--- config.mk ---
export PLATFORM = asap7
export DESIGN_NAME = gray_tracker
export DESIGN_NICKNAME = d
export VERILOG_FILES = /design/src/rtl/gray_tracker.sv
export SDC_FILE = /design/constraint.sdc
export NUM_CORES = 1
export LEC_CHECK = 0
export BUFFER_PORTS_ARGS = -buffer_cell BUFx2_ASAP7_75t_R
export CAP_MARGIN = 20
export CORE_ASPECT_RATIO = 0.75
export CORE_MARGIN = 1
export CORE_UTILIZATION = 52
export CORNER = BC
export DETAILED_ROUTE_END_ITERATION = 6
export PLACE_DENSITY = 0.78
export SETUP_SLACK_MARGIN = 20.0
export SLEW_MARGIN = 20
export SYNTH_ARGS = -nofsm -noshare
export SYNTH_HDL_FRONTEND = slang
export SYNTH_SLANG_ARGS = --single-unit
--- constraint.sdc ---
# times in ps, capacitances in fF
create_clock -name clk -period 440 [get_ports clk]
set_input_delay 44 -clock clk [delete_from_list [all_inputs] [get_ports clk]]
set_output_delay 44 -clock clk [all_outputs]
set_load 10 [all_outputs]
--- src/rtl/gray_tracker.sv ---
// Gray-code position tracker: decodes strobed Gray samples, accumulates legal +/-1 steps
// into a signed position, and flags illegal jumps. Define GRAY_SYNC_EN to add 2-flop input synchronizers.
module gray_tracker #(
  parameter int W     = 4,
  parameter int PW    = 16,
  parameter int ERR_W = 8
) (
  input  logic             clk,
  input  logic             rst,
  input  logic [W-1:0]     gray_in,
  input  logic             gray_valid,
  input  logic             clear,
  output logic [W-1:0]     bin_out,
  output logic [PW-1:0]    pos,
  output logic             dir,
  output logic             step,
  output logic             err,
  output logic [ERR_W-1:0] err_cnt,
  output logic [1:0]       state
);

  typedef enum logic [1:0] {
    UNLOCKED = 2'b00,
    LOCKED   = 2'b01,
    FAULT    = 2'b10
  } state_t;

  localparam logic signed [PW-1:0] ONE = PW'(1);

  function automatic logic [W-1:0] gray2bin(input logic [W-1:0] g);
    logic [W-1:0] b;
    b[W-1] = g[W-1];
    for (int i = W - 2; i >= 0; i--) begin
      b[i] = b[i+1] ^ g[i];
    end
    return b;
  endfunction

  function automatic logic [ERR_W-1:0] sat_inc(input logic [ERR_W-1:0] v);
    return (&v) ? v : v + ERR_W'(1);
  endfunction

  logic [W-1:0] samp_gray;
  logic         samp_vld;

`ifdef GRAY_SYNC_EN
  logic [W-1:0] gray_p0, gray_p1;
  logic         vld_p0, vld_p1;

  // stage p0/p1: two-flop synchronizer ahead of decode
  always_ff @(posedge clk) begin
    if (rst) begin
      gray_p0 <= '0;
      gray_p1 <= '0;
      vld_p0  <= 1'b0;
      vld_p1  <= 1'b0;
    end else begin
      gray_p0 <= gray_in;
      gray_p1 <= gray_p0;
      vld_p0  <= gray_valid;
      vld_p1  <= vld_p0;
    end
  end

  assign samp_gray = gray_p1;
  assign samp_vld  = vld_p1;
`else
  assign samp_gray = gray_in;
  assign samp_vld  = gray_valid;
`endif

  state_t                  state_q, state_nx;
  logic [W-1:0]            bin_q, bin_nx;
  logic signed [PW-1:0]    pos_q, pos_nx;
  logic                    dir_q, dir_nx;
  logic                    step_q, step_nx;
  logic                    err_q, err_nx;
  logic [ERR_W-1:0]        err_cnt_q, err_cnt_nx;

  logic [W-1:0] bin_new;
  logic [W-1:0] diff;
  logic         is_up, is_down, is_same;

  // bin_q doubles as the stored last value used for classification
  assign bin_new = gray2bin(samp_gray);
  assign diff    = bin_new - bin_q;
  assign is_same = (diff == '0);
  assign is_up   = (diff == W'(1));
  assign is_down = (diff == {W{1'b1}});

  always_comb begin
    state_nx   = state_q;
    bin_nx     = bin_q;
    pos_nx     = pos_q;
    dir_nx     = dir_q;
    step_nx    = 1'b0;
    err_nx     = 1'b0;
    err_cnt_nx = err_cnt_q;
    if (clear) begin
      state_nx = UNLOCKED;
      pos_nx   = '0;
      dir_nx   = 1'b0;
    end else begin
      case (state_q)
        UNLOCKED: begin
          if (samp_vld) begin
            bin_nx   = bin_new;
            state_nx = LOCKED;
          end
        end
        LOCKED: begin
          if (samp_vld) begin
            bin_nx = bin_new;
            if (is_up) begin
              step_nx = 1'b1;
              dir_nx  = 1'b1;
              pos_nx  = pos_q + ONE;
            end else if (is_down) begin
              step_nx = 1'b1;
              dir_nx  = 1'b0;
              pos_nx  = pos_q - ONE;
            end else if (!is_same) begin
              err_nx     = 1'b1;
              err_cnt_nx = sat_inc(err_cnt_q);
              state_nx   = FAULT;
            end
          end
        end
        FAULT: begin
          if (samp_vld) begin
            bin_nx = bin_new;
            if (is_same || is_up || is_down) begin
              state_nx = LOCKED;
            end else begin
              err_nx     = 1'b1;
              err_cnt_nx = sat_inc(err_cnt_q);
            end
          end
        end
        default: state_nx = UNLOCKED;
      endcase
    end
  end

  // stage out: registered tracker state and outputs
  always_ff @(posedge clk) begin
    if (rst) begin
      state_q   <= UNLOCKED;
      bin_q     <= '0;
      pos_q     <= '0;
      dir_q     <= 1'b0;
      step_q    <= 1'b0;
      err_q     <= 1'b0;
      err_cnt_q <= '0;
    end else begin
      state_q   <= state_nx;
      bin_q     <= bin_nx;
      pos_q     <= pos_nx;
      dir_q     <= dir_nx;
      step_q    <= step_nx;
      err_q     <= err_nx;
      err_cnt_q <= err_cnt_nx;
    end
  end

  assign bin_out = bin_q;
  assign pos     = pos_q;
  assign dir     = dir_q;
  assign step    = step_q;
  assign err     = err_q;
  assign err_cnt = err_cnt_q;
  assign state   = state_q;

endmodule

--- asap7_excerpts/config.mk ---
# Excerpt of asap7/config.mk
# The design's config.mk overrides what is set with ?=.
export DONT_USE_CELLS          = *x1p*_ASAP7* *xp*_ASAP7*
export DONT_USE_CELLS          += SDF* ICG*
export IO_PLACER_H             ?= M4
export IO_PLACER_V             ?= M5
export MIN_ROUTING_LAYER       ?= M2
export MIN_CLK_ROUTING_LAYER   ?= M4
export MAX_ROUTING_LAYER       ?= M7
--- asap7_excerpts/tech.lef ---
# Excerpt of asap7/lef/asap7_tech_1x_201209.lef
LAYER M2
  TYPE ROUTING ;
  DIRECTION HORIZONTAL ;
  WIDTH 0.018 ;
  PITCH 0.045 0.036 ;
END M2
LAYER M3
  TYPE ROUTING ;
  DIRECTION VERTICAL ;
  PITCH 0.036 ;
  WIDTH 0.018 ;
END M3
LAYER M4
  TYPE ROUTING ;
  DIRECTION HORIZONTAL ;
  PITCH 0.048 ;
  WIDTH 0.024 ;
END M4
LAYER M5
  TYPE ROUTING ;
  DIRECTION VERTICAL ;
  PITCH 0.048 ;
  WIDTH 0.024 ;
END M5
LAYER M6
  TYPE ROUTING ;
  DIRECTION HORIZONTAL ;
  PITCH 0.064 ;
  WIDTH 0.032 ;
END M6
LAYER M7
  TYPE ROUTING ;
  DIRECTION VERTICAL ;
  PITCH 0.064 ;
  WIDTH 0.032 ;
  TYPE ROUTING ;
  DIRECTION VERTICAL ;
END M7
# Excerpt of asap7/lef/asap7sc7p5t_28_R_1x_220121a.lef
SITE asap7sc7p5t
  CLASS CORE ;
  SIZE 0.054 BY 0.270 ;
END asap7sc7p5t
--- asap7_excerpts/setRC.tcl ---
# Excerpt of asap7/setRC.tcl
# Resistance in kohm and capacitance in fF, per um of wire. Final timing uses extracted values instead.
set_layer_rc -layer M2 -resistance 4.62311E-02 -capacitance 1.84542E-01
set_layer_rc -layer M3 -resistance 3.63251E-02 -capacitance 1.53955E-01
set_layer_rc -layer M4 -resistance 2.03083E-02 -capacitance 1.89434E-01
set_layer_rc -layer M5 -resistance 1.93005E-02 -capacitance 1.71593E-01
set_layer_rc -layer M6 -resistance 1.18619E-02 -capacitance 1.76146E-01
set_layer_rc -layer M7 -resistance 1.25311E-02 -capacitance 1.47030E-01
set_wire_rc -signal -resistance 3.23151E-02 -capacitance 1.73323E-01
set_wire_rc -clock -resistance 5.13971E-02 -capacitance 1.44549E-01
--- asap7_excerpts/cells.lib ---
/* An excerpt, not the whole library; the values are those that the flow read. Cells: for some kinds
   of gate, the type with the most instances after synthesis of run 1. Some cells of the worst setup
   path after layout of run 1 are included. Some of that path's arcs have their delay table, in
   full. Of an arc's conditions, only those that set its delay on the path are kept. Further tables
   are examples, with their first few index points only. Units and nominal conditions, the same in
   each file, are given once. Other cells, attributes and tables are omitted. */
/* asap7/lib/NLDM/asap7sc7p5t_INVBUF_RVT_FF_nldm_220122.lib.gz */
library (asap7sc7p5t_INVBUF_RVT_FF_nldm_211120) {
  delay_model : table_lookup;
  capacitive_load_unit (1,ff);
  leakage_power_unit : "1pW";
  time_unit : "1ps";
  voltage_unit : "1V";
  nom_temperature : 0;
  nom_voltage : 0.77;
  operating_conditions (PVT_0P77V_0C) {
    process : 1;
    temperature : 0;
    voltage : 0.77;
  }
  cell (INVx1_ASAP7_75t_R) {
    area : 0.04374;
    leakage_power () {
      value : 32.6162;
    }
    pin (Y) {
      direction : output;
      function : "!A";
      max_capacitance : 46.08;
    }
    pin (A) {
      direction : input;
      capacitance : 0.683716;
    }
  }
}
/* asap7/lib/NLDM/asap7sc7p5t_SIMPLE_RVT_FF_nldm_211120.lib.gz */
library (asap7sc7p5t_SIMPLE_RVT_FF_nldm_250407) {
  lu_table_template (delay_template_7x7) {
    variable_1 : input_net_transition;
    variable_2 : total_output_net_capacitance;
  }
  cell (AND2x2_ASAP7_75t_R) {
    area : 0.08748;
    cell_leakage_power : 91.3895;
    leakage_power () {
      value : 91.3895;
    }
    pin (Y) {
      direction : output;
      function : "(A * B)";
      max_capacitance : 92.16;
    }
    pin (A) {
      direction : input;
      capacitance : 0.565527;
    }
    pin (B) {
      direction : input;
      capacitance : 0.577011;
    }
  }
  cell (FAx1_ASAP7_75t_R) {
    area : 0.20412;
    pin (CON) {
      direction : output;
      function : "(!A * !B) + (!A * !CI) + (!B * !CI)";
      max_capacitance : 46.08;
      timing () {
        related_pin : "CI";
        timing_sense : negative_unate;
        timing_type : combinational;
        when : "(!A * B)";
        cell_rise (delay_template_7x7) {
          index_1 ("5, 10, 20, 40, 80, 160, 320");
          index_2 ("0.72, 1.44, 2.88, 5.76, 11.52, 23.04, 46.08");
          values ( \
            "13.4748, 17.357, 24.9282, 39.8634, 69.5852, 128.93, 247.564", \
            "14.9002, 18.8075, 26.4331, 41.4159, 71.1427, 130.533, 249.192", \
            "17.9819, 21.8717, 29.5052, 44.5427, 74.3594, 133.754, 252.422", \
            "23.0376, 27.7676, 35.8551, 50.8996, 80.7694, 140.195, 258.893", \
            "29.8491, 36.0523, 46.5197, 63.7903, 93.7402, 153.196, 271.911", \
            "39.5308, 47.439, 60.9668, 83.2717, 119.301, 179.353, 298.026", \
            "53.6574, 63.7387, 81.1901, 110.409, 157.159, 230.078, 350.627" \
          );
        }
      }
    }
    pin (SN) {
      direction : output;
      function : "(A * B * !CI) + (A * !B * CI) + (!A * B * CI) + (!A * !B * !CI)";
      max_capacitance : 46.08;
    }
    pin (A) {
      direction : input;
      capacitance : 2.04328;
    }
    pin (B) {
      direction : input;
      capacitance : 2.24198;
    }
    pin (CI) {
      direction : input;
      capacitance : 1.65129;
    }
  }
  cell (OR3x1_ASAP7_75t_R) {
    area : 0.08748;
    cell_leakage_power : 72.8067;
    leakage_power () {
      value : 72.8067;
    }
    pin (Y) {
      direction : output;
      function : "(A) + (B) + (C)";
      max_capacitance : 46.08;
    }
    pin (A) {
      direction : input;
      capacitance : 0.653695;
    }
    pin (B) {
      direction : input;
      capacitance : 0.613187;
    }
    pin (C) {
      direction : input;
      capacitance : 0.646268;
    }
  }
  cell (OR4x1_ASAP7_75t_R) {
    area : 0.10206;
    pin (Y) {
      direction : output;
      function : "(A) + (B) + (C) + (D)";
      max_capacitance : 46.08;
      timing () {
        related_pin : "D";
        timing_sense : positive_unate;
        timing_type : combinational;
        cell_rise (delay_template_7x7) {
          index_1 ("5, 10, 20, 40, 80, 160, 320");
          index_2 ("0.72, 1.44, 2.88, 5.76, 11.52, 23.04, 46.08");
          values ( \
            "11.205, 13.3716, 17.3711, 25.0677, 40.2471, 70.4625, 130.813", \
            "12.7624, 14.9229, 18.9127, 26.6215, 41.805, 72.0276, 132.378", \
            "15.2743, 17.4383, 21.4374, 29.1471, 44.3369, 74.5589, 134.913", \
            "18.5826, 20.7559, 24.7606, 32.5148, 47.7255, 77.966, 138.32", \
            "22.7014, 24.9318, 28.9348, 36.6287, 51.8867, 82.1973, 142.557", \
            "27.4306, 29.745, 33.8387, 41.4989, 56.7072, 87.0319, 147.457", \
            "31.9577, 34.7059, 39.0258, 46.7442, 61.9742, 92.276, 152.754" \
          );
        }
      }
    }
    pin (A) {
      direction : input;
      capacitance : 0.65693;
    }
    pin (B) {
      direction : input;
      capacitance : 0.613645;
    }
    pin (C) {
      direction : input;
      capacitance : 0.612334;
    }
    pin (D) {
      direction : input;
      capacitance : 0.630443;
    }
  }
  cell (XNOR2x2_ASAP7_75t_R) {
    area : 0.16038;
    cell_leakage_power : 154.365;
    leakage_power () {
      value : 154.365;
    }
    pin (Y) {
      direction : output;
      function : "(A * B) + (!A * !B)";
      max_capacitance : 92.16;
      timing () {
        related_pin : "A";
        timing_sense : non_unate;
        timing_type : combinational;
        cell_rise (delay_template_7x7) {
          index_1 ("5, 10, 20, 40, 80, 160, 320");
          index_2 ("1.44, 2.88, 5.76, 11.52, 23.04, 46.08, 92.16");
          values ( \
            "20.7353, 23.0027, 27.0735, 34.8093, 50.057, 80.4482, 141.163", \
            "21.8907, 24.1635, 28.2302, 35.9698, 51.2082, 81.6053, 142.325", \
            "23.9129, 26.1828, 30.26, 37.9975, 53.2424, 83.6396, 144.36", \
            "26.8231, 29.0927, 33.1683, 40.911, 56.1569, 86.5518, 147.274", \
            "31.0096, 33.2846, 37.3655, 45.1078, 60.3724, 90.7595, 151.457", \
            "37.1066, 39.3993, 43.4907, 51.2607, 66.5124, 96.9251, 157.647", \
            "45.9423, 48.2674, 52.3752, 60.1464, 75.4276, 105.762, 166.506" \
          );
        }
      }
    }
    pin (A) {
      direction : input;
      capacitance : 1.08224;
    }
    pin (B) {
      direction : input;
      capacitance : 1.01434;
    }
  }
}
/* asap7/lib/NLDM/asap7sc7p5t_SEQ_RVT_FF_nldm_220123.lib */
library (asap7sc7p5t_SEQ_RVT_FF_nldm_220123) {
  power_lut_template (passive_power_template_7x1) {
    variable_1 : input_transition_time;
  }
  cell (DFFHQNx1_ASAP7_75t_R) {
    area : 0.2916;
    leakage_power () {
      value : 150.698;
    }
    pin (QN) {
      direction : output;
      function : "IQN";
      max_capacitance : 46.08;
    }
    pin (CLK) {
      direction : input;
      capacitance : 0.52201;
      internal_power () {
        when : "(!D * !QN)";
        fall_power (passive_power_template_7x1) {
          index_1 ("5, 10, 20");
          values ( \
            "0.729938, 0.724046, 0.718802" \
          );
        }
      }
    }
    pin (D) {
      direction : input;
      capacitance : 0.62135;
    }
    ff (IQN,IQNN) {
      clocked_on : "CLK";
      next_state : "!D";
    }
  }
}
Use of the excerpt's cells after synthesis of run 1
{"lib_cell": "INVx1", "n": 42, "total_area_um2": 1.837}
{"lib_cell": "DFFHQNx1", "n": 33, "total_area_um2": 9.623}
{"lib_cell": "XNOR2x2", "n": 21, "total_area_um2": 3.368}
{"lib_cell": "OR3x1", "n": 20, "total_area_um2": 1.750}
{"lib_cell": "AND2x2", "n": 17, "total_area_um2": 1.487}
{"lib_cell": "OR4x1", "n": 13, "total_area_um2": 1.327}
{"lib_cell": "FAx1", "n": 2, "total_area_um2": 0.408}
{"lib_cell": "other types (28)", "n": 138, "total_area_um2": 14.624}
{"lib_cell": "total", "n": 286, "total_area_um2": 34.423}

Slew, load and delay along the final worst setup path of run 1
Loads are pin plus wire capacitance. Wire resistance can move a delay away from a plain table lookup.
{"block": "layout_launch", "path_type": "input-to-reg", "port_arrival_ps": 44.0}
{"lib_cell": "BUFx2", "arc": "A -> Y", "edge_in_out": "fall -> fall", "input_wire_delay_ps": 0.0, "input_transition_ps": 0.1, "fanout": 2, "load_fF": 2.00, "cell_delay_ps": 12.6, "out_arrival_ps": 56.6}
{"lib_cell": "XOR2x2", "arc": "B -> Y", "edge_in_out": "fall -> rise", "input_wire_delay_ps": 0.2, "input_transition_ps": 8.5, "fanout": 2, "load_fF": 1.92, "cell_delay_ps": 25.7, "out_arrival_ps": 82.5}
{"lib_cell": "BUFx3", "arc": "A -> Y", "edge_in_out": "rise -> rise", "input_wire_delay_ps": 0.2, "input_transition_ps": 10.5, "fanout": 2, "load_fF": 1.90, "cell_delay_ps": 13.7, "out_arrival_ps": 96.4}
{"lib_cell": "XOR2x2", "arc": "B -> Y", "edge_in_out": "rise -> fall", "input_wire_delay_ps": 0.2, "input_transition_ps": 7.3, "fanout": 2, "load_fF": 2.41, "cell_delay_ps": 21.1, "out_arrival_ps": 117.6}
{"lib_cell": "FAx1", "arc": "CI -> CON", "edge_in_out": "fall -> rise", "input_wire_delay_ps": 0.2, "input_transition_ps": 11.1, "fanout": 1, "load_fF": 1.16, "cell_delay_ps": 17.6, "out_arrival_ps": 135.5}
{"lib_cell": "XNOR2x2", "arc": "A -> Y", "edge_in_out": "rise -> fall", "input_wire_delay_ps": 0.1, "input_transition_ps": 32.1, "fanout": 1, "load_fF": 1.19, "cell_delay_ps": 29.7, "out_arrival_ps": 165.3}
{"lib_cell": "XNOR2x2", "arc": "A -> Y", "edge_in_out": "fall -> rise", "input_wire_delay_ps": 0.1, "input_transition_ps": 8.2, "fanout": 4, "load_fF": 2.73, "cell_delay_ps": 23.4, "out_arrival_ps": 188.8}
{"lib_cell": "AND3x1", "arc": "B -> Y", "edge_in_out": "rise -> rise", "input_wire_delay_ps": 0.2, "input_transition_ps": 12.8, "fanout": 1, "load_fF": 0.99, "cell_delay_ps": 19.2, "out_arrival_ps": 208.2}
{"lib_cell": "AND4x2", "arc": "B -> Y", "edge_in_out": "rise -> rise", "input_wire_delay_ps": 0.1, "input_transition_ps": 10.6, "fanout": 2, "load_fF": 1.34, "cell_delay_ps": 25.9, "out_arrival_ps": 234.2}
{"lib_cell": "OR2x2", "arc": "A -> Y", "edge_in_out": "rise -> rise", "input_wire_delay_ps": 0.1, "input_transition_ps": 11.4, "fanout": 2, "load_fF": 4.73, "cell_delay_ps": 21.0, "out_arrival_ps": 255.4}
{"lib_cell": "INVx6", "arc": "A -> Y", "edge_in_out": "rise -> fall", "input_wire_delay_ps": 0.4, "input_transition_ps": 17.9, "fanout": 2, "load_fF": 2.44, "cell_delay_ps": 6.1, "out_arrival_ps": 261.9}
{"lib_cell": "FAx1", "arc": "CI -> CON", "edge_in_out": "fall -> rise", "input_wire_delay_ps": 0.1, "input_transition_ps": 6.6, "fanout": 4, "load_fF": 2.82, "cell_delay_ps": 25.1, "out_arrival_ps": 287.1}
{"lib_cell": "AND4x1", "arc": "C -> Y", "edge_in_out": "rise -> rise", "input_wire_delay_ps": 0.2, "input_transition_ps": 49.7, "fanout": 2, "load_fF": 1.76, "cell_delay_ps": 30.5, "out_arrival_ps": 317.7}
{"lib_cell": "AND5x1", "arc": "A -> Y", "edge_in_out": "rise -> rise", "input_wire_delay_ps": 0.1, "input_transition_ps": 17.4, "fanout": 1, "load_fF": 0.68, "cell_delay_ps": 27.7, "out_arrival_ps": 345.5}
{"lib_cell": "OA21x2", "arc": "A2 -> Y", "edge_in_out": "rise -> rise", "input_wire_delay_ps": 0.0, "input_transition_ps": 12.8, "fanout": 4, "load_fF": 4.03, "cell_delay_ps": 21.4, "out_arrival_ps": 367.0}
{"lib_cell": "OR4x1", "arc": "D -> Y", "edge_in_out": "rise -> rise", "input_wire_delay_ps": 0.5, "input_transition_ps": 17.4, "fanout": 1, "load_fF": 0.72, "cell_delay_ps": 14.6, "out_arrival_ps": 382.0}
{"lib_cell": "AO21x1", "arc": "A2 -> Y", "edge_in_out": "rise -> rise", "input_wire_delay_ps": 0.1, "input_transition_ps": 7.5, "fanout": 1, "load_fF": 1.72, "cell_delay_ps": 16.1, "out_arrival_ps": 398.2}
{"lib_cell": "XNOR2x1", "arc": "B -> Y", "edge_in_out": "rise -> rise", "input_wire_delay_ps": 0.1, "input_transition_ps": 13.6, "fanout": 1, "load_fF": 0.63, "cell_delay_ps": 15.7, "out_arrival_ps": 413.9}
{"lib_cell": "AND2x2", "arc": "B -> Y", "edge_in_out": "rise -> rise", "input_wire_delay_ps": 0.0, "input_transition_ps": 13.9, "fanout": 1, "load_fF": 0.71, "cell_delay_ps": 15.8, "out_arrival_ps": 429.8}
{"block": "layout_path_end", "arrival_ps": 429.8, "t_required_ps": 470.8, "path_slack_ps": 40.9}

==> metrics, run 1 <==
status finished clean; top-count cell post-synth INVx1; min-delay worst type input port to register; final RePlAce weighted congestion 0.583; slowest CP cell AND4x1; proportion of layout cells with a drive suffix above 1 43.0%; Syn Area/Cell 0.120 µm²; Data required, critical path 471 ps; Worst-path clk slew 25 ps; Max Cap Viol 0; critical path startpoint category input port; WL/cell 1.64 µm; total grt overflow 0; area occupied by multi-input gates 21.8 µm²; area share of the largest cell type after synthesis 28.0%; Yosys cell types 35; vias post-DR 2597; CP arrival 430 ps; Synth area leader DFFHQNx1; unrepaired setup endpoints after global routing false; peak supply drop 2020 µV; crit share post-route 90.7%; Post-synth top cells INVx1, DFFHQNx1, XNOR2x2; Die X-Extent 11.4 µm; asr flop ratio synth 0%; Initial Util 54.6%; Pwr Density 7210 mW/mm²; Largest delay share family, worst path simple AND/OR/NAND/NOR gates; GRT Overall Usage 7.65%; M3 Usage GRT 12.9%; CTS Sinks 33; vias per cell 6.75; register area share after synthesis 28.0%; CTS Buf Count 5; Diodes inserted 0; worst rel slew slack 70.6%; worst hold slack 18.4 ps; Pwr Total 0.286 mW; Max Fanout on Critical Path 4; CP max stage delay 31 ps; Vert. Die Dim 9.05 µm; CTS tree built; worst path cell trace BUFx2 -> XOR2x2 -> BUFx3 -> XOR2x2 -> FAx1 -> XNOR2x2 -> XNOR2x2 -> AND3x1 -> AND4x2 -> OR2x2 -> INVx6 -> FAx1 -> AND4x1 -> AND5x1 -> OA21x2 -> OR4x1 -> AO21x1 -> XNOR2x1 -> AND2x2; yosys synthesis warning count 1; synth top area cells DFFHQNx1, XNOR2x2, INVx1; vias in the first global route 2264; ANT nets after route 0; PostCTS Resize Cnt 0; setup slack at placement -2.52 ps; mapped cell area 34.4 µm²; Hold Vio Cnt, Final 0; min cycle time layout 399 ps; post-CTS setup buffer count 0; Residual DRC 0; drt first pass iters 3; Worst-Skew Late Latency 39 ps; input/output buffers 40; first-pass GRT wire length 996 µm; total core area 63.1 µm²; cts hold-fix bufs 0; # fillers 343; First DRT Iteration DRCs 47; Final Max Tran Viols 0; fmax 2510 MHz; synthesized instance count 286; CTS Root Cell BUFx2; CP Class input port to register; synthesized flop and latch total 33; DP HPWL 484 µm; die area 103 µm²; post-synth net total 296; GRT Max-Usage Layer M2; final wirelength 630 µm; Synth Flop Type DFFHQNx1; Crit. End Element register; actual slew at the worst max-slew pin 94.2 ps; GR Util M2 18.9%; clk buf depth 2; Lkg Pwr 28.6 nW; Buf+Inv Stages, Crit Path 3; Final WS setup 40.9 ps; H-Tree Depth 2; IO Count 41; Sequential Area 9.62 µm²; final setup vio count 0; P&R area growth vs syn 15.2%; layout net count 344; worst clock skew 3.27 ps; FP Rows 25; largest net degree at the start of global routing 20; M4 GRT Util 2.78%
==> report_power, final <==
group / internal [mW] / total, mW / switching, mW / leakage, nW
clock network: 0.0332 / 0.0758 / 0.0427 / 0.544
logic: 0.0442 / 0.0929 / 0.0487 / 22.7
registers: 0.115 / 0.117 / 0.00260 / 5.43
==> routing by layer <==
layer  routed length [µm]  vias up
M7                      0        -
M6                      0        0
M5                     26        0
M4                     59       28
M3                    267      120
M2                    277     1383
M1                      -     1066
==> area by class of cell <==
cell class | count | share of cell area [%]
clock buffer | 6 | 1.51
clock inverter | 2 | 0.368
inverter | 44 | 5.07
multi-input combinational | 197 | 54.9
sequential | 33 | 24.3
tap | 50 | 3.68
timing repair buffer | 53 | 10.2
==> registers in the layout, summed over array words and instances, names as in the netlist <==
| name | cells |
|---|---|
| bin_out | 4 |
| dir | 1 |
| err | 1 |
| err_cnt | 8 |
| pos | 16 |
| state | 2 |
| step | 1 |
==> cells by family (layout without fill, tap and decap cells) <==
| logic type | after synthesis | in the layout | share of synthesized area (%) |
|---|---|---|---|
| simple gates | 115 | 115 | 31.4 |
| flops | 33 | 33 | 28.0 |
| compound gates | 51 | 51 | 16.9 |
| fa+ha+maj | 3 | 3 | 1.57 |
| buf+inv | 56 | 105 | 8.94 |
| xor+xnor | 28 | 28 | 13.2 |
==> path summary, 6_finish.rpt <==
| kind | start | end | slack, ps | cells past startpoint |
|---|---|---|---|---|
| setup / recovery | gray_in[3] | pos[14] | 41 | 19 |
| hold / removal | rst | err_cnt[5] | 18 | 2 |
| setup reg to reg | bin_out[0] | pos[14] | 44 | 17 |
| hold reg to reg | err_cnt[2] | err_cnt[2] | 44 | 1 |
==> per-stage QoR <==
step / cells / utilization [%] / TNS, ps / area (µm²)
2_1_floorplan: 286 / - / -149 / 34.6
3_3_place_gp: 377 / 61.7 / -0.440 / 38.9
3_5_place_dp: 377 / 61.7 / -4.29 / 38.9
4_1_cts: 385 / 62.9 / 0 / 39.7
5_1_grt: 385 / 62.9 / 0 / 39.7
6_report: 385 / 62.9 / 0 / 39.7
==> placed cells by master, fill, tap and decap left out, drive strengths merged <==
cell type and instances:
AO31 1, NAND3 2, XOR2 4, OA211 12, AO22 1, AOI21 1
OR4 13, AO21 14, OA21 11, AOI211 3, INV 46, OA31 1
NOR3 1, BUF 59, OR2 10, AND2 17, DFFHQN 33, OR5 2
FA 2, AND3 16, MAJ 1, OAI21 6, NAND2 11, AOI22 1
XNOR2 24, AND5 4, OR3 20, AND4 11, NOR2 8
Power figures use the tool's default switching activity.
==> run 2: changes to the inputs <==
--- a/config.mk
+++ b/config.mk
@@ -5,11 +5,12 @@
 export SDC_FILE = /design/constraint.sdc
 export NUM_CORES = 1
 export LEC_CHECK = 0
+export ABC_AREA = 1
 export BUFFER_PORTS_ARGS = -buffer_cell BUFx2_ASAP7_75t_R
 export CAP_MARGIN = 20
 export CORE_ASPECT_RATIO = 0.75
 export CORE_MARGIN = 1
-export CORE_UTILIZATION = 52
+export CORE_UTILIZATION = 53
 export CORNER = BC
 export DETAILED_ROUTE_END_ITERATION = 6
 export PLACE_DENSITY = 0.78
==> run 2 against run 1 <==
Clock power shrank 13%. Count of clock-buffer cells in the layout grew 1. Global-route usage grew 0.73 points. Routed wire length grew 27%. Worst hold slack lost 0.38 ps. Die area grew 17%. First-iteration DRC count shrank 32%.
==> metrics, run 2 <==
status finished clean; input/output buffers 40 (unchanged); largest net degree at the start of global routing 18 (-10%); CTS Root Cell BUFx2; Final Max Tran Viols 0 (unchanged); CP Class input port to register; PostCTS Resize Cnt 0 (unchanged); mapped cell area 42.4 µm² (+23%); FF-to-FF End pos[15]; H-Tree Depth 2 (unchanged); total grt overflow 0 (unchanged); post-synth net total 372 (+26%); Util after Layout 61.0% (-1.9 points); setup slack at placement 39.3 ps (+41.8 ps); GRT Overall Usage 8.38% (+0.73 points); worst rel slew slack 63.8% (-6.8 points); Inst Count DP 455 (+21%); unrepaired setup endpoints after global routing false; asr flop ratio synth 0% (unchanged); M4 routed WL 81 µm (+37%); peak supply drop 3020 µV (+49%); P&R area growth vs syn 11.5%; Crit. Startpoint gray_in[3]; Max Fanout on Critical Path 12 (+8); cts hold-fix bufs 0 (unchanged); synthesized instance count 362 (+27%); min-delay worst type input port to register; M2 WL 362 µm (+31%); worst clock skew 3.61 ps (+0.346 ps); CTS Buf Count 5 (unchanged); Setup TNS Final 0 ps (unchanged); layout net count 416 (+21%); leading cell type in the layout, fill and taps excluded INVx1; Crit. End Element register; Post-synth top cells INVx1, NAND2x1, DFFHQNx1; CTS tree built; Hold Crit Depth 2 (unchanged); top-count cell post-synth INVx1; proportion of layout cells with a drive suffix above 1 32.9% (-10 points); IO Count 41 (unchanged); clk buf depth 2 (unchanged); Data required, critical path 469 ps (-2 ps); Routed M3 length 337 µm (+26%); Initial Util 54.7% (+0.091 points); ANT nets after route 0 (unchanged); FP Rows 28 (+12%); CTS Sinks 33 (unchanged); Hold Crit Endpoint err_cnt[4]; final setup vio count 0 (unchanged); CP arrival 389 ps (-41 ps); register area share after synthesis 22.7% (-5.3 points); vias per cell 6.59 (-2.2%); vias post-DR 3053 (+18%); Synth area leader DFFHQNx1; Vert. Die Dim 9.75 µm (+7.7%); R2R depth 15 (-2); Pwr Density 7680 mW/mm² (+6.5%); post-CTS setup buffer count 0 (unchanged); synthesized flop and latch total 33 (unchanged); Worst-path clk slew 23 ps (-3 ps); total core area 77.6 µm² (+23%); DP HPWL 659 µm (+36%); vias in the first global route 2916 (+29%); Die X-Extent 12.3 µm (+8.2%); Max Cap Viol 0 (unchanged); WL/cell 1.73 µm (+6.0%); fmax 2780 MHz (+11%); Yosys cell types 28 (-20%); Lkg Pwr 32.2 nW (+12%); Hold Vio Cnt, Final 0 (unchanged); first-pass GRT wire length 1320 µm (+33%); actual slew at the worst max-slew pin 116 ps (+21.8 ps); area share of the largest cell type after synthesis 22.7% (-5.3 points); critical path startpoint category input port; max reg flops 16 (unchanged); final RePlAce weighted congestion 0.569 (-2.5%); Synth Flop Type DFFHQNx1; yosys synthesis warning count 1 (unchanged); Residual DRC 0 (unchanged); Diodes inserted 0 (unchanged); First DRT Iteration DRCs 32 (-32%); R2R setup slack 95 ps (+52 ps); Worst-Skew Late Latency 39 ps (about the same); Final WS setup 80.6 ps (+39.7 ps); die area 120 µm² (+17%); synth top area cells DFFHQNx1, XOR2x2, AOI21x1; commonest cells after routing, fill and taps aside INVx1, BUFx2, NAND2x1; FF-to-FF Start bin_out[0]; final wirelength 803 µm (+27%); hold_sp rst; Syn Area/Cell 0.117 µm² (-2.7%); drt first pass iters 2 (-1); non-filler cells in the finished layout 463 (+20%); crit share post-route 81.7% (-9.0 points); min cycle time layout 359 ps (-39.7 ps)
[run 2: cell count changes after synthesis, moves of 12 or more]
cell     delta
AOI21x1    +30
OR3x1      -20
NAND2x1    +25
XOR2x2     +25
NOR2x1     +16
OA21x2     +15
INVx1      +19
XNOR2x2    -18
AO21x1     +12
OR4x1      -12
OAI21x1    +25
[run 2: critical path, stage by stage]
cell and delay, ps:
BUFx2 16, XOR2x2 32, NAND2x1 18, AOI21x1 12, OAI21x1 16, FAx1 33, INVx1 21, NOR2x2 15
BUFx3 24, INVx4 14, NOR2x1 32, OAI21x1 24, NAND2x1 10, OAI21x1 19, AOI21x1 18, OAI21x1 13
AOI21x1 9, AOI21x1 11
[run 2: logic make-up after synthesis]
logic type	Yosys count	synth area share, %
AOI/OAI and AO/OA	119	30.5
xor gates and xnor gates	34	12.9
adders and majority gates	2	0.963
buffers and inverters	72	8.56
DFF	33	22.7
and+or+nand+nor	102	24.3
[run 2: power by group]
| group | switching [mW] | leakage (nW) | internal (mW) |
|---|---|---|---|
| Sequential | 0.00244 | 5.43 | 0.115 |
| Clock | 0.0411 | 0.397 | 0.0249 |
| Combinational | 0.115 | 26.4 | 0.0650 |
| Total | 0.158 | 32.2 | 0.205 |
[run 2: final cells by class]
class	count	area, µm²
fill	444	30.3
multi-input combinational	257	29.2
inverter	63	2.81
timing repair buffer	46	3.44
tap	56	1.63
clock buffer	7	0.554
clock inverter	1	0.0729
sequential	33	9.62
[run 2: routing by layer]
| metal | part of all wire (%) | track usage [%] |
|---|---|---|
| M2 | 45 | 22.0 |
| M3 | 42 | 14.2 |
| M4 | 10 | 2.82 |
| M5 | 2.6 | 2.12 |
| M6 | 0 | 0 |
| M7 | 0 | 0 |
[run 2: worst max-delay path by stage]
stage	slack, ps	cells after the start	to
6_report	81	18	pos[15]
5_1_grt	69	18	pos[11]
3_5_place_dp	39	17	pos[7]
4_1_cts	84	18	pos[15]
3_3_place_gp	48	17	pos[7]
2_1_floorplan	67	18	pos[14]
[run 2: metrics by stage]
step	hold WS [ps]	cell area, µm²	power (mW)
floorplan	37.4	42.4	0.284
finish	18.0	47.3	0.363
detailed placement	39.2	46.7	0.301
CTS	17.3	47.3	0.364
global route	17.2	47.3	0.374
global placement	38.8	46.7	0.299
==> run 3: changes to the inputs <==
--- a/config.mk
+++ b/config.mk
@@ -10,10 +10,10 @@
 export CAP_MARGIN = 20
 export CORE_ASPECT_RATIO = 0.75
 export CORE_MARGIN = 1
-export CORE_UTILIZATION = 53
+export CORE_UTILIZATION = 57
 export CORNER = BC
 export DETAILED_ROUTE_END_ITERATION = 6
-export PLACE_DENSITY = 0.78
+export PLACE_DENSITY = 0.8
 export SETUP_SLACK_MARGIN = 20.0
 export SLEW_MARGIN = 20
 export SYNTH_ARGS = -nofsm -noshare
==> constraint.sdc (replaced) <==
# times in ps, capacitances in fF
create_clock -name clk -period 340 [get_ports clk]
set_input_delay 34 -clock clk [delete_from_list [all_inputs] [get_ports clk]]
set_output_delay 34 -clock clk [all_outputs]
set_load 10 [all_outputs]
==> run 3 against run 2 <==
Utilization up 12 points. Combinational power up 56%. Worst hold slack worse by 13 ps. First-iteration DRC count down 6.3%. Sequential power up 30%. Sequential cell count unchanged. Critical endpoint is now pos[13]. Clock power rose to 3.0 times the previous value. Die area down 5.8%. Worst setup slack worse by 48 ps. Largest power group unchanged.
==> metrics, run 3 (same netlist as run 2, synthesis figures left out) <==
M4 routed WL 67 µm (-17%); die area 113 µm² (-5.8%); FP Rows 27 (-3.6%); Final Max Tran Viols 0 (unchanged); vias per cell 6.60 (about the same); drt first pass iters 2 (unchanged); Hold Vio Cnt, Final 0 (unchanged); Crit. Startpoint bin_out[0]; Max Cap Viol 0 (unchanged); Max Fanout on Critical Path 9 (-3); CTS Sinks 33 (unchanged); final wirelength 843 µm (+5.0%); layout net count 460 (+11%); FF-to-FF End pos[13]; actual slew at the worst max-slew pin 66.8 ps (-49.2 ps); input/output buffers 40 (unchanged); FF-to-FF Start bin_out[0]; Worst-Skew Late Latency 40 ps (about the same); first-pass GRT wire length 1400 µm (+6.1%); min cycle time layout 307 ps; Worst-path clk slew 28 ps (+5 ps); Routed M3 length 382 µm (+13%); Crit. End Element register; post-CTS setup buffer count 0 (unchanged); CTS tree built; PostCTS Resize Cnt 0 (unchanged); Setup TNS Final 0 ps (unchanged); ANT nets after route 0 (unchanged); total core area 72.0 µm² (-7.1%); CTS Buf Count 5 (unchanged); R2R depth 14 (-1); final setup vio count 0 (unchanged); worst rel slew slack 79.1% (+15 points); vias post-DR 3332 (+9.1%); H-Tree Depth 2 (unchanged); total grt overflow 0 (unchanged); R2R setup slack 33 ps (-62 ps); Lkg Pwr 38.9 nW (+21%); unrepaired setup endpoints after global routing false; fmax 3260 MHz; Setup crit end pos[13]; final RePlAce weighted congestion 0.600 (+5.6%); cts hold-fix bufs 0 (unchanged); Diodes inserted 0 (unchanged); Vert. Die Dim 9.47 µm (-2.8%); min-delay worst type input port to register; Util after Layout 73.2% (+12 points); largest net degree at the start of global routing 15 (-3); commonest cells after routing, fill and taps aside INVx1, BUFx2, BUFx3; status finished clean; crit share post-route 90.3%; M2 WL 367 µm (+1.4%); peak supply drop 5450 µV (+80%); CTS Root Cell BUFx2; IO Count 41 (unchanged); Residual DRC 0 (unchanged); clk buf depth 2 (unchanged); DP HPWL 693 µm (+5.2%); GRT Overall Usage 9.72% (+1.3 points); leading cell type in the layout, fill and taps excluded INVx1; worst clock skew 3.19 ps (-0.425 ps); WL/cell 1.67 µm (-3.7%); Pwr Density 12000 mW/mm² (+56%); CP Class register to register; proportion of layout cells with a drive suffix above 1 40.6% (+7.7 points); max reg flops 16 (unchanged); Initial Util 58.9% (+4.2 points); P&R area growth vs syn 24.3%; vias in the first global route 3067 (+5.2%); First DRT Iteration DRCs 30 (-6.3%); Hold Crit Depth 2 (unchanged); Data required, critical path 372 ps (-97 ps); CP arrival 339 ps (-49 ps); setup slack at placement -10.3 ps (-49.6 ps); Die X-Extent 12.0 µm (-3.0%); critical path startpoint category register; Final WS setup 33.1 ps (-47.5 ps)
-- run 3: changes by cell type in the layout (fill, tap and decap cells not counted), moves of 3 or more --
cell,delta
INVx1,-3
BUFx24,+3
BUFx6f,+6
BUFx3,+38
INVx2,+3
-- run 3: through the flow --
stage	std cells	instance area [µm²]	total power [mW]	hold WS (ps)
2_1_floorplan	362	42.7	0.369	29.3
3_3_place_gp	497	51.0	0.436	38.8
3_5_place_dp	497	51.0	0.438	38.9
4_1_cts	505	52.7	0.632	5.04
5_1_grt	505	52.7	0.649	3.56
6_report	505	52.7	0.633	5.37
-- run 3: cell type report --
| class | count | area (µm²) |
|---|---|---|
| clock buffers | 8 | 1.68 |
| fillers | 405 | 19.3 |
| inverters | 63 | 2.86 |
| multi-input cells | 257 | 29.3 |
| flip-flops and latches | 33 | 9.62 |
| well taps | 54 | 1.57 |
| repair buffers | 90 | 7.64 |
-- run 3: worst min path at each step --
| stage | from | endpoint |
|---|---|---|
| after global routing | rst | err_cnt[4] |
| after global placement | pos[1] | pos[1] |
| final | rst | err_cnt[4] |
| after detailed placement | pos[1] | pos[1] |
| after floorplan | rst | err_cnt[4] |
| after CTS | rst | err_cnt[4] |
-- run 3: report_power, final --
group	total [mW]	leakage (nW)	switching [mW]	internal, mW
clock network	0.199	1.59	0.0619	0.137
registers	0.152	5.43	0.00337	0.149
logic	0.281	31.9	0.159	0.122
total	0.633	38.9	0.224	0.408
-- run 3: routing by layer --
metal,global-route usage (%),vias up,part of all wire (%)
M1,-,1333,-
M2,24.6,1811,44
M3,17.6,158,45
M4,2.51,30,7.9
M5,2.75,0,3.0
M6,0,0,0
M7,0,-,0
-- run 3: critical path: stages (launching register included) --
cell	delay [ps]
DFFHQNx1	50
INVx2	14
OAI21x1	15
FAx1	34
INVx1	18
NOR2x2	16
NAND2x2	20
BUFx6f	20
XOR2x2	26
NAND2x2	14
NOR2x1	14
NAND3x1	17
NAND2x1	10
OR2x2	18
AOI21x1	8
